[src/rtl/shift_arbiter_ctrl_pkg.sv]
// Shared types and constants for the shift arbiter/sequencer.
package shift_arbiter_ctrl_pkg;

  localparam int unsigned WIDTH_DEF = 6;

  localparam logic PORT0 = 1'b0;
  localparam logic PORT1 = 1'b1;

  typedef enum logic [1:0] {
    IDLE = 2'b00,
    EXEC = 2'b01,
    RESP = 2'b10
  } state_t;

  // One-hot request/grant vector for a port index.
  function automatic logic [1:0] port_onehot(input logic port);
    return (port == PORT1) ? 2'b10 : 2'b01;
  endfunction

endpackage

[src/rtl/shift_right_core.sv]
// Combinational logical right shift; amounts of W or more yield zero.
module shift_right_core #(
  parameter int unsigned W = 6
) (
  input  logic [W-1:0] a,
  input  logic [W-1:0] b,
  output logic [W-1:0] s
);

  always_comb begin
    s = '0;
    if (32'(b) < W) s = a >> b;
  end

endmodule

[src/rtl/shift_arbiter_ctrl.sv]
// Round-robin sequencer for two requesters sharing one right-shift datapath.
module shift_arbiter_ctrl
  import shift_arbiter_ctrl_pkg::*;
#(
  parameter int unsigned WIDTH   = WIDTH_DEF,
  parameter int unsigned RR_INIT = 0
) (
  input  logic             clk,
  input  logic             rst,
  input  logic [1:0]       req,
  input  logic [WIDTH-1:0] a0,
  input  logic [WIDTH-1:0] b0,
  input  logic [WIDTH-1:0] a1,
  input  logic [WIDTH-1:0] b1,
  input  logic [1:0]       ack,
  output logic [1:0]       gnt,
  output logic [WIDTH-1:0] res,
  output logic [1:0]       res_valid,
  output logic             busy
);

  state_t           state, state_nxt;
  logic             ptr, ptr_nxt;
  logic             win, win_nxt;
  logic [WIDTH-1:0] a_q, a_nxt, b_q, b_nxt;
  logic [WIDTH-1:0] res_nxt, shift_s;
  logic [1:0]       gnt_nxt, res_valid_nxt;
  logic             busy_nxt;
  logic             sel;

  shift_right_core #(.W(WIDTH)) u_core (
    .a (a_q),
    .b (b_q),
    .s (shift_s)
  );

  // Lone requester wins outright; on contention the pointer decides.
  assign sel = (req[0] && req[1]) ? ptr : (req[1] ? PORT1 : PORT0);

  always_ff @(posedge clk) begin
    if (rst) begin
      state     <= IDLE;
      ptr       <= 1'(RR_INIT);
      win       <= PORT0;
      a_q       <= '0;
      b_q       <= '0;
      gnt       <= '0;
      res       <= '0;
      res_valid <= '0;
      busy      <= 1'b0;
    end else begin
      state     <= state_nxt;
      ptr       <= ptr_nxt;
      win       <= win_nxt;
      a_q       <= a_nxt;
      b_q       <= b_nxt;
      gnt       <= gnt_nxt;
      res       <= res_nxt;
      res_valid <= res_valid_nxt;
      busy      <= busy_nxt;
    end
  end

  always_comb begin
    state_nxt     = state;
    ptr_nxt       = ptr;
    win_nxt       = win;
    a_nxt         = a_q;
    b_nxt         = b_q;
    gnt_nxt       = '0;
    res_nxt       = res;
    res_valid_nxt = res_valid;
    case (state)
      IDLE: begin
        if (|req) begin
          win_nxt   = sel;
          a_nxt     = (sel == PORT1) ? a1 : a0;
          b_nxt     = (sel == PORT1) ? b1 : b0;
          gnt_nxt   = port_onehot(sel);
          state_nxt = EXEC;
        end
      end
      EXEC: begin
        res_nxt       = shift_s;
        res_valid_nxt = port_onehot(win);
        state_nxt     = RESP;
      end
      RESP: begin
        // Pointer moves only on completion, away from the port just served.
        if (ack[win]) begin
          res_valid_nxt = '0;
          ptr_nxt       = ~win;
          state_nxt     = IDLE;
        end
      end
      default: begin
        res_valid_nxt = '0;
        state_nxt     = IDLE;
      end
    endcase
    busy_nxt = (state_nxt != IDLE);
  end

endmodule

[config.mk]
export PLATFORM = asap7
export DESIGN_NAME = shift_arbiter_ctrl
export DESIGN_NICKNAME = d
export VERILOG_FILES = /design/src/rtl/shift_arbiter_ctrl_pkg.sv /design/src/rtl/shift_right_core.sv /design/src/rtl/shift_arbiter_ctrl.sv
export SDC_FILE = /design/constraint.sdc
export NUM_CORES = 1
export LEC_CHECK = 0
export BUFFER_PORTS_ARGS = -buffer_cell BUFx2_ASAP7_75t_R
export CORE_MARGIN = 1.2
export CORE_UTILIZATION = 48
export CORNER = TC
export CTS_CLUSTER_DIAMETER = 8
export DETAILED_ROUTE_END_ITERATION = 10
export PLACE_DENSITY = 0.77
export SLEW_MARGIN = 5
export SYNTH_ARGS = -nofsm -noshare
export SYNTH_HDL_FRONTEND = slang
export SYNTH_HIERARCHICAL = 1
export SYNTH_MINIMUM_KEEP_SIZE = 0
export SYNTH_SLANG_ARGS = --single-unit
[constraint.sdc]
# times in ps, capacitances in fF
create_clock -name clk -period 230 [get_ports clk]
set_clock_uncertainty 20 [all_clocks]
set_input_delay 23 -clock clk [delete_from_list [all_inputs] [get_ports clk]]
set_output_delay 23 -clock clk [all_outputs]
set_load 2 [all_outputs]
==> metrics.cfg, run 1 <==
[run_status]
status=finished with violations
violations=negative setup slack

[min_path]
min_from=a0[1]
hold_path.class=in -> reg
hold_depth=3
hold_path_end=a_q[1]$_SDFFE_PP0P_

[placement]
place_hpwl_microns=334
gp_congestion=0.486
port_buffers=40
pre_cts_ws_ps=-1.23

[global_route]
grt_max_degree=25
globalRouteOverflowTotal=0
grtUsageTotal_pct=6.10
grt_first_pass_wirelength_microns=649
grt_pass1_vias=1603

[synth]
yosysTopAreaCell=DFFHQNx1
yosysUniqueCellTypes=24
ys_seq_area_share_pct=37.6
synth_seq_cells=27
syn-cell-area_sq_um=21.0
synth_cells=170
synth_fp_nets=200
avgSynthCellArea_sq_um=0.123
synth_area_leaders=DFFHQNx1, OA211x2, AND2x2
synthFlopType=DFFHQNx1
netlist.area_leader.share_pct=37.6
yosysWarnings=33
synthArstFlopShare_pct=0

[flow_run]
max_cap_violations=0

[timing]
slew_viol_final=0
period_needed_ps=231
max_slew_margin_pct=59.1
layout_setup_ws_ps=-1.49
final.period_utilization_pct=101
setup_tns_ps=-1.90
hold_ws_ps=3.54
rsz0062_at_grt=yes
tightest_slew_ps=131
setup_viol=2
hold_violations=0
maxClockFrequency_mhz=4320

[clock_network]
clk_latency_ps=50
htreeDepth=1
numCtsBuffers=3
clock-sinks=27
cts_tree=done
clkSlewWorstSetupHoldPaths_ps=44
clock_path_buffers=2
cts-root-buf=BUFx2

[pwr]
pwr-share-comb_pct=36.0
total_power_mw=0.348
clockPowerShare_pct=16.5
power.leakage_nw=22.7
p_sw_share_pct=30.0
vdd_drop_max_mv=4.87
p_seq_share_pct=47.5
powerDensity_nw_per_um2=13200
intPower_mw=0.244
p_switching_mw=0.105

[die]
dieArea_sq_um=81.2
die_w_microns=9.01
rows=23
ios=41
die_y_microns=9.01
core_sq_um=40.6
start_util_pct=51.7

[detailed_routing]
routedWlPerCell_microns=1.48
dr.first_iter.drc_count=44
wl_m3_microns=201
totalWireLength_microns=399
drc_errors=0
wl_m2_microns=141
wl_m4_microns=35
firstDrtPassIters=4
dr_total_vias=1627
ant_nets=0
vias_per_cell=6.05

[finish]
syn_to_final_growth_pct=25.6
final_common_cell=BUFx2
final_net_count=254
drive_gt1_share_pct=55.6
fillers=221
final_cell_mix=BUFx2, DFFHQNx1, INVx1
diodes=0
post-route-util_pct=64.9

[worst_setup_path]
arrival_ps=254
r2r.worst_path.cells=6
r2r-end=res[0]$_SDFFE_PP0P_
crit_type=reg -> reg
crit_fanout=7
cp_data_required_time_ps=252
rrSetupSlack_ps=-1
cp-start-kind=flop
reg2reg_from=b_q[0]$_SDFFE_PP0P_
critPathCaptureType=flop

[Yosys cell counts (all sizes together), types with 3 or more instances]
| library cell | count |
|---|---|
| NOR2 | 4 |
| AO21 | 14 |
| AO221 | 12 |
| AND2 | 23 |
| BUF | 8 |
| AO32 | 3 |
| OA211 | 22 |
| INV | 31 |
| AND4 | 4 |
| NAND2 | 5 |
| OA21 | 5 |
| DFFHQN | 27 |
| AND3 | 6 |
[critical path: stages, from the launching register on]
cell and delay, ps:
DFFHQNx1 61, INVx2 21, AND2x2 23, AO21x1 21, AND4x1 32, OA21x2 21, OA211x2 25
[power by group through the flow]
stage	Clock (mW)	Combinational [mW]	Sequential, mW
after floorplan	0	0.0941	0.172
after global placement	0	0.119	0.172
after global routing	0.0607	0.133	0.166
final	0.0575	0.125	0.165
after CTS	0.0572	0.124	0.165
after detailed placement	0	0.121	0.172
[state kept, by name, indices dropped and copies added, names as in the netlist]
signal / count
state: 2
ptr: 1
res_valid: 2
a_q: 6
b_q: 6
res: 6
win: 1
gnt: 2
busy: 1
[layer usage]
layer  vias to the layer above  global-route usage [%]  share of wire, %
M6                           0                       0                 0
M4                          20                    2.28               8.8
M2                         830                    11.3                35
M3                          74                    13.5                50
M7                           -                       0                 0
M1                         703                       -                 -
M5                           0                    2.59               5.3
[how the worst max path moves through the flow]
stage                             start             endpoint  cells past startpoint
floorplan           b_q[1]$_SDFFE_PP0P_  res[1]$_SDFFE_PP0P_                      6
global placement    b_q[0]$_SDFFE_PP0P_  res[0]$_SDFFE_PP0P_                      6
detailed placement  b_q[0]$_SDFFE_PP0P_  res[0]$_SDFFE_PP0P_                      6
CTS                 b_q[0]$_SDFFE_PP0P_  res[0]$_SDFFE_PP0P_                      6
global route        b_q[0]$_SDFFE_PP0P_  res[0]$_SDFFE_PP0P_                      6
finish              b_q[0]$_SDFFE_PP0P_  res[0]$_SDFFE_PP0P_                      6
[metrics by stage]
stage               area, sq um  instances
floorplan                  21.0        170
detailed placement         25.3        257
global placement           25.3        257
global route               26.3        269
finish                     26.3        269
CTS                        26.1        267
[cells by family after synthesis]
| kind of cell | synth area share, % |
|---|---|
| buffers and inverters | 9.94 |
| flip-flops | 37.6 |
| AO/OA/AOI/OAI | 33.0 |
| AND/OR/NAND/NOR | 19.5 |
[timing repair]
action,4_1_cts,5_1_grt
setup buffers,0,2
hold buffers,6,0
hold endpoints to repair,5,0
resized for setup,0,4
setup endpoints to repair,2,12
pin swaps,0,1
[layout make-up]
| class | instances | area [sq um] | area share (%) |
|---|---|---|---|
| Clock buffer | 4 | 0.292 | 1.11 |
| Tap cell | 46 | 1.34 | 5.09 |
| Sequential cell | 27 | 7.87 | 29.9 |
| Inverter | 31 | 1.44 | 5.48 |
| Multi-Input combinational cell | 104 | 11.1 | 42.0 |
| Timing Repair Buffer | 57 | 4.32 | 16.4 |
Power figures use the tool's default switching activity.
==> run 2, diff against run 1 <==
Settings changed: ABC_AREA set to 1, CORE_UTILIZATION 48 to 50, PLACE_DENSITY 0.77 to 0.78.
==> metrics.cfg, run 2 <==
[detailed_routing]
vias_per_cell=5.23  ; was 6.05
dr_total_vias=1963  ; was 1627
wl_m2_microns=163  ; was 141 microns
wl_m3_microns=240  ; was 201 microns
dr.first_iter.drc_count=15  ; was 44
wl_m4_microns=35  ; unchanged
totalWireLength_microns=464  ; was 399 microns
routedWlPerCell_microns=1.24  ; was 1.48 microns
ant_nets=0  ; unchanged
firstDrtPassIters=3  ; was 4
drc_errors=0  ; unchanged

[pwr]
vdd_drop_max_mv=4.14  ; was 4.87 mV
pwr-share-comb_pct=43.0  ; was 36.0%
power.leakage_nw=29.5  ; was 22.7 nW
p_seq_share_pct=39.3  ; was 47.5%
intPower_mw=0.273  ; was 0.244 mW
clockPowerShare_pct=17.7  ; was 16.5%
p_sw_share_pct=34.5  ; was 30.0%
p_switching_mw=0.144  ; was 0.105 mW
powerDensity_nw_per_um2=11900  ; was 13200 nW/um^2

[placement]
gp_congestion=0.511  ; was 0.486
place_hpwl_microns=317  ; was 334 microns
dp_cells=306  ; was 257
pre_cts_ws_ps=0.335  ; was -1.23 ps
port_buffers=40  ; unchanged
post_dp_cell_area_sq_um=29.4  ; was 25.3 sq um

[clock_network]
cts_tree=done  ; unchanged
clock_path_buffers=2  ; unchanged
clk_latency_ps=52  ; was 50 ps
clock-sinks=27  ; unchanged
clkSlewWorstSetupHoldPaths_ps=48  ; was 44 ps
cts-root-buf=BUFx2  ; unchanged
htreeDepth=1  ; unchanged
numCtsBuffers=3  ; unchanged

[finish]
final_cell_mix=BUFx2, NAND2x1, INVx1  ; was BUFx2, DFFHQNx1, INVx1
final_common_cell=BUFx2  ; unchanged
post-route-util_pct=73.8  ; was 64.9%
finalInstanceArea_sq_um=35.0  ; was 26.3 sq um
reg_top3=a_q: 6 flops, b_q: 6 flops, res: 6 flops  ; unchanged
diodes=0  ; unchanged
final_net_count=356  ; was 254
drive_gt1_share_pct=51.1  ; was 55.6%
fin_cells=375  ; was 269
syn_to_final_growth_pct=39.6  ; was 25.6%

[global_route]
grtUsageTotal_pct=6.85  ; was 6.10%
globalRouteOverflowTotal=0  ; unchanged
grt_max_degree=27  ; was 25
grt_pass1_vias=1955  ; was 1603
grt_first_pass_wirelength_microns=799  ; was 649 microns

[die]
rows=25  ; was 23
die_w_microns=9.48  ; was 9.01 microns
start_util_pct=52.9  ; was 51.7%
dieArea_sq_um=89.9  ; was 81.2 sq um
ios=41  ; unchanged
die_y_microns=9.48  ; was 9.01 microns
core_sq_um=47.4  ; was 40.6 sq um

[timing]
slew_viol_final=0  ; unchanged
setup_viol=0  ; was 2
tightest_slew_ps=70.3  ; was 131 ps
hold_ws_ps=0.837  ; was 3.54 ps
final.period_utilization_pct=97.6  ; was 101%
rsz0062_at_grt=yes  ; unchanged
maxClockFrequency_mhz=4460  ; was 4320 MHz
layout_setup_ws_ps=5.58  ; was -1.49 ps
hold_violations=0  ; unchanged
max_slew_margin_pct=78.0  ; was 59.1%
period_needed_ps=224  ; was 231 ps

[worst_setup_path]
arrival_ps=245  ; was 254 ps
crit_type=reg -> reg  ; unchanged
crit_fanout=7  ; unchanged
cp-start-kind=flop  ; unchanged
cp_data_required_time_ps=250  ; was 252 ps
critPathCaptureType=flop  ; unchanged

[min_path]
hold_path.class=in -> reg  ; unchanged

[synth]
avgSynthCellArea_sq_um=0.117  ; was 0.123 sq um
synth_area_leaders=DFFHQNx1, NAND2x1, OAI21x1  ; was DFFHQNx1, OA211x2, AND2x2
yosysMostFrequentCell=NAND2x1  ; was INVx1
synthArstFlopShare_pct=0  ; unchanged
yosysWarnings=33  ; unchanged
synth_common_cells=NAND2x1, INVx1, DFFHQNx1  ; was INVx1, DFFHQNx1, AND2x2, OA211x2, AO21x1
netlist.area_leader.share_pct=31.4  ; was 37.6%
synthFlopType=DFFHQNx1  ; unchanged
synth_seq_cells=27  ; unchanged
synth_fp_nets=245  ; was 200
synth_cells=215  ; was 170
yosysTopAreaCell=DFFHQNx1  ; unchanged
ys_seq_area_share_pct=31.4  ; was 37.6%
yosysUniqueCellTypes=22  ; was 24
syn-cell-area_sq_um=25.1  ; was 21.0 sq um

[flow_run]
max_cap_violations=0  ; unchanged

[run_status]
status=finished clean  ; was finished with violations

-- run 2: changes by cell type after synthesis, moves of 5 or more --
| cell | delta |
|---|---|
| OA21x2 | +8 |
| AO21x1 | -13 |
| AND2x2 | -6 |
| NOR2x1 | +13 |
| BUFx2 | -5 |
| NAND2x1 | +33 |
| AO221x1 | -8 |
| INVx1 | +6 |
| AOI21x1 | +19 |
| OAI21x1 | +20 |
| OA211x2 | -22 |
-- run 2: power groups by stage --
stage | Clock (mW) | Combinational, mW | Sequential, mW
after floorplan | 0 | 0.129 | 0.170
after CTS | 0.0757 | 0.171 | 0.164
final | 0.0739 | 0.179 | 0.164
after detailed placement | 0 | 0.152 | 0.170
after global routing | 0.0789 | 0.190 | 0.165
after global placement | 0 | 0.151 | 0.170
-- run 2: critical path, cell delays in order, from the launching register on --
cell,delay [ps]
DFFHQNx1,62
INVx2,15
NOR2x2,25
BUFx3,27
AND2x4,18
AND3x1,23
OA21x2,21
-- run 2: final timing paths --
check / startpoint / end / slack (ps) / cells after the start
worst min-delay path: b0[2] / b_q[2]$_SDFFE_PP0P_ / 0.8 / 5
worst max register to register: b_q[4]$_SDFFE_PP0P_ / res[4]$_SDFFE_PP0P_ / 6 / 6
worst max-delay path: b_q[4]$_SDFFE_PP0P_ / res[4]$_SDFFE_PP0P_ / 6 / 6
worst min register to register: ptr$_SDFFE_PP0P_ / ptr$_SDFFE_PP0P_ / 35 / 1
-- run 2: cell families after synthesis --
kind of cell	count (synthesis)	share of synthesized area [%]
compound gates	58	26.2
simple gates	80	30.0
flops	27	31.4
buf+inv	50	12.3
-- run 2: final cells by class --
class / instances / area, sq um
fill: 234 / 12.4
sequential: 27 / 7.87
timing repair buffer: 115 / 8.86
tap: 50 / 1.46
clock buffer: 4 / 0.423
inverter: 41 / 2.03
multi-input combinational: 138 / 14.3
-- run 2: routing by layer --
metal	global-route usage, %	share of wire, %	vias to the layer above
M5	2.77	5.2	0
M7	0	0	-
M4	2.16	7.5	18
M6	0	0	0
M2	13.4	35	997
M1	-	-	880
M3	14.7	52	68
-- run 2: timing repair --
action | CTS | global route
endpoints found under the setup margin | 0 | 16
hold buffers | 62 | 0
endpoints found under the hold margin | 19 | 0
setup buffers | 0 | 3
resized for setup | 0 | 9
-- run 2: through the flow --
step,power [mW],setup TNS (ps)
6_report,0.417,0
3_5_place_dp,0.322,0
2_1_floorplan,0.299,0
4_1_cts,0.410,0
5_1_grt,0.433,-3.10
3_3_place_gp,0.321,0
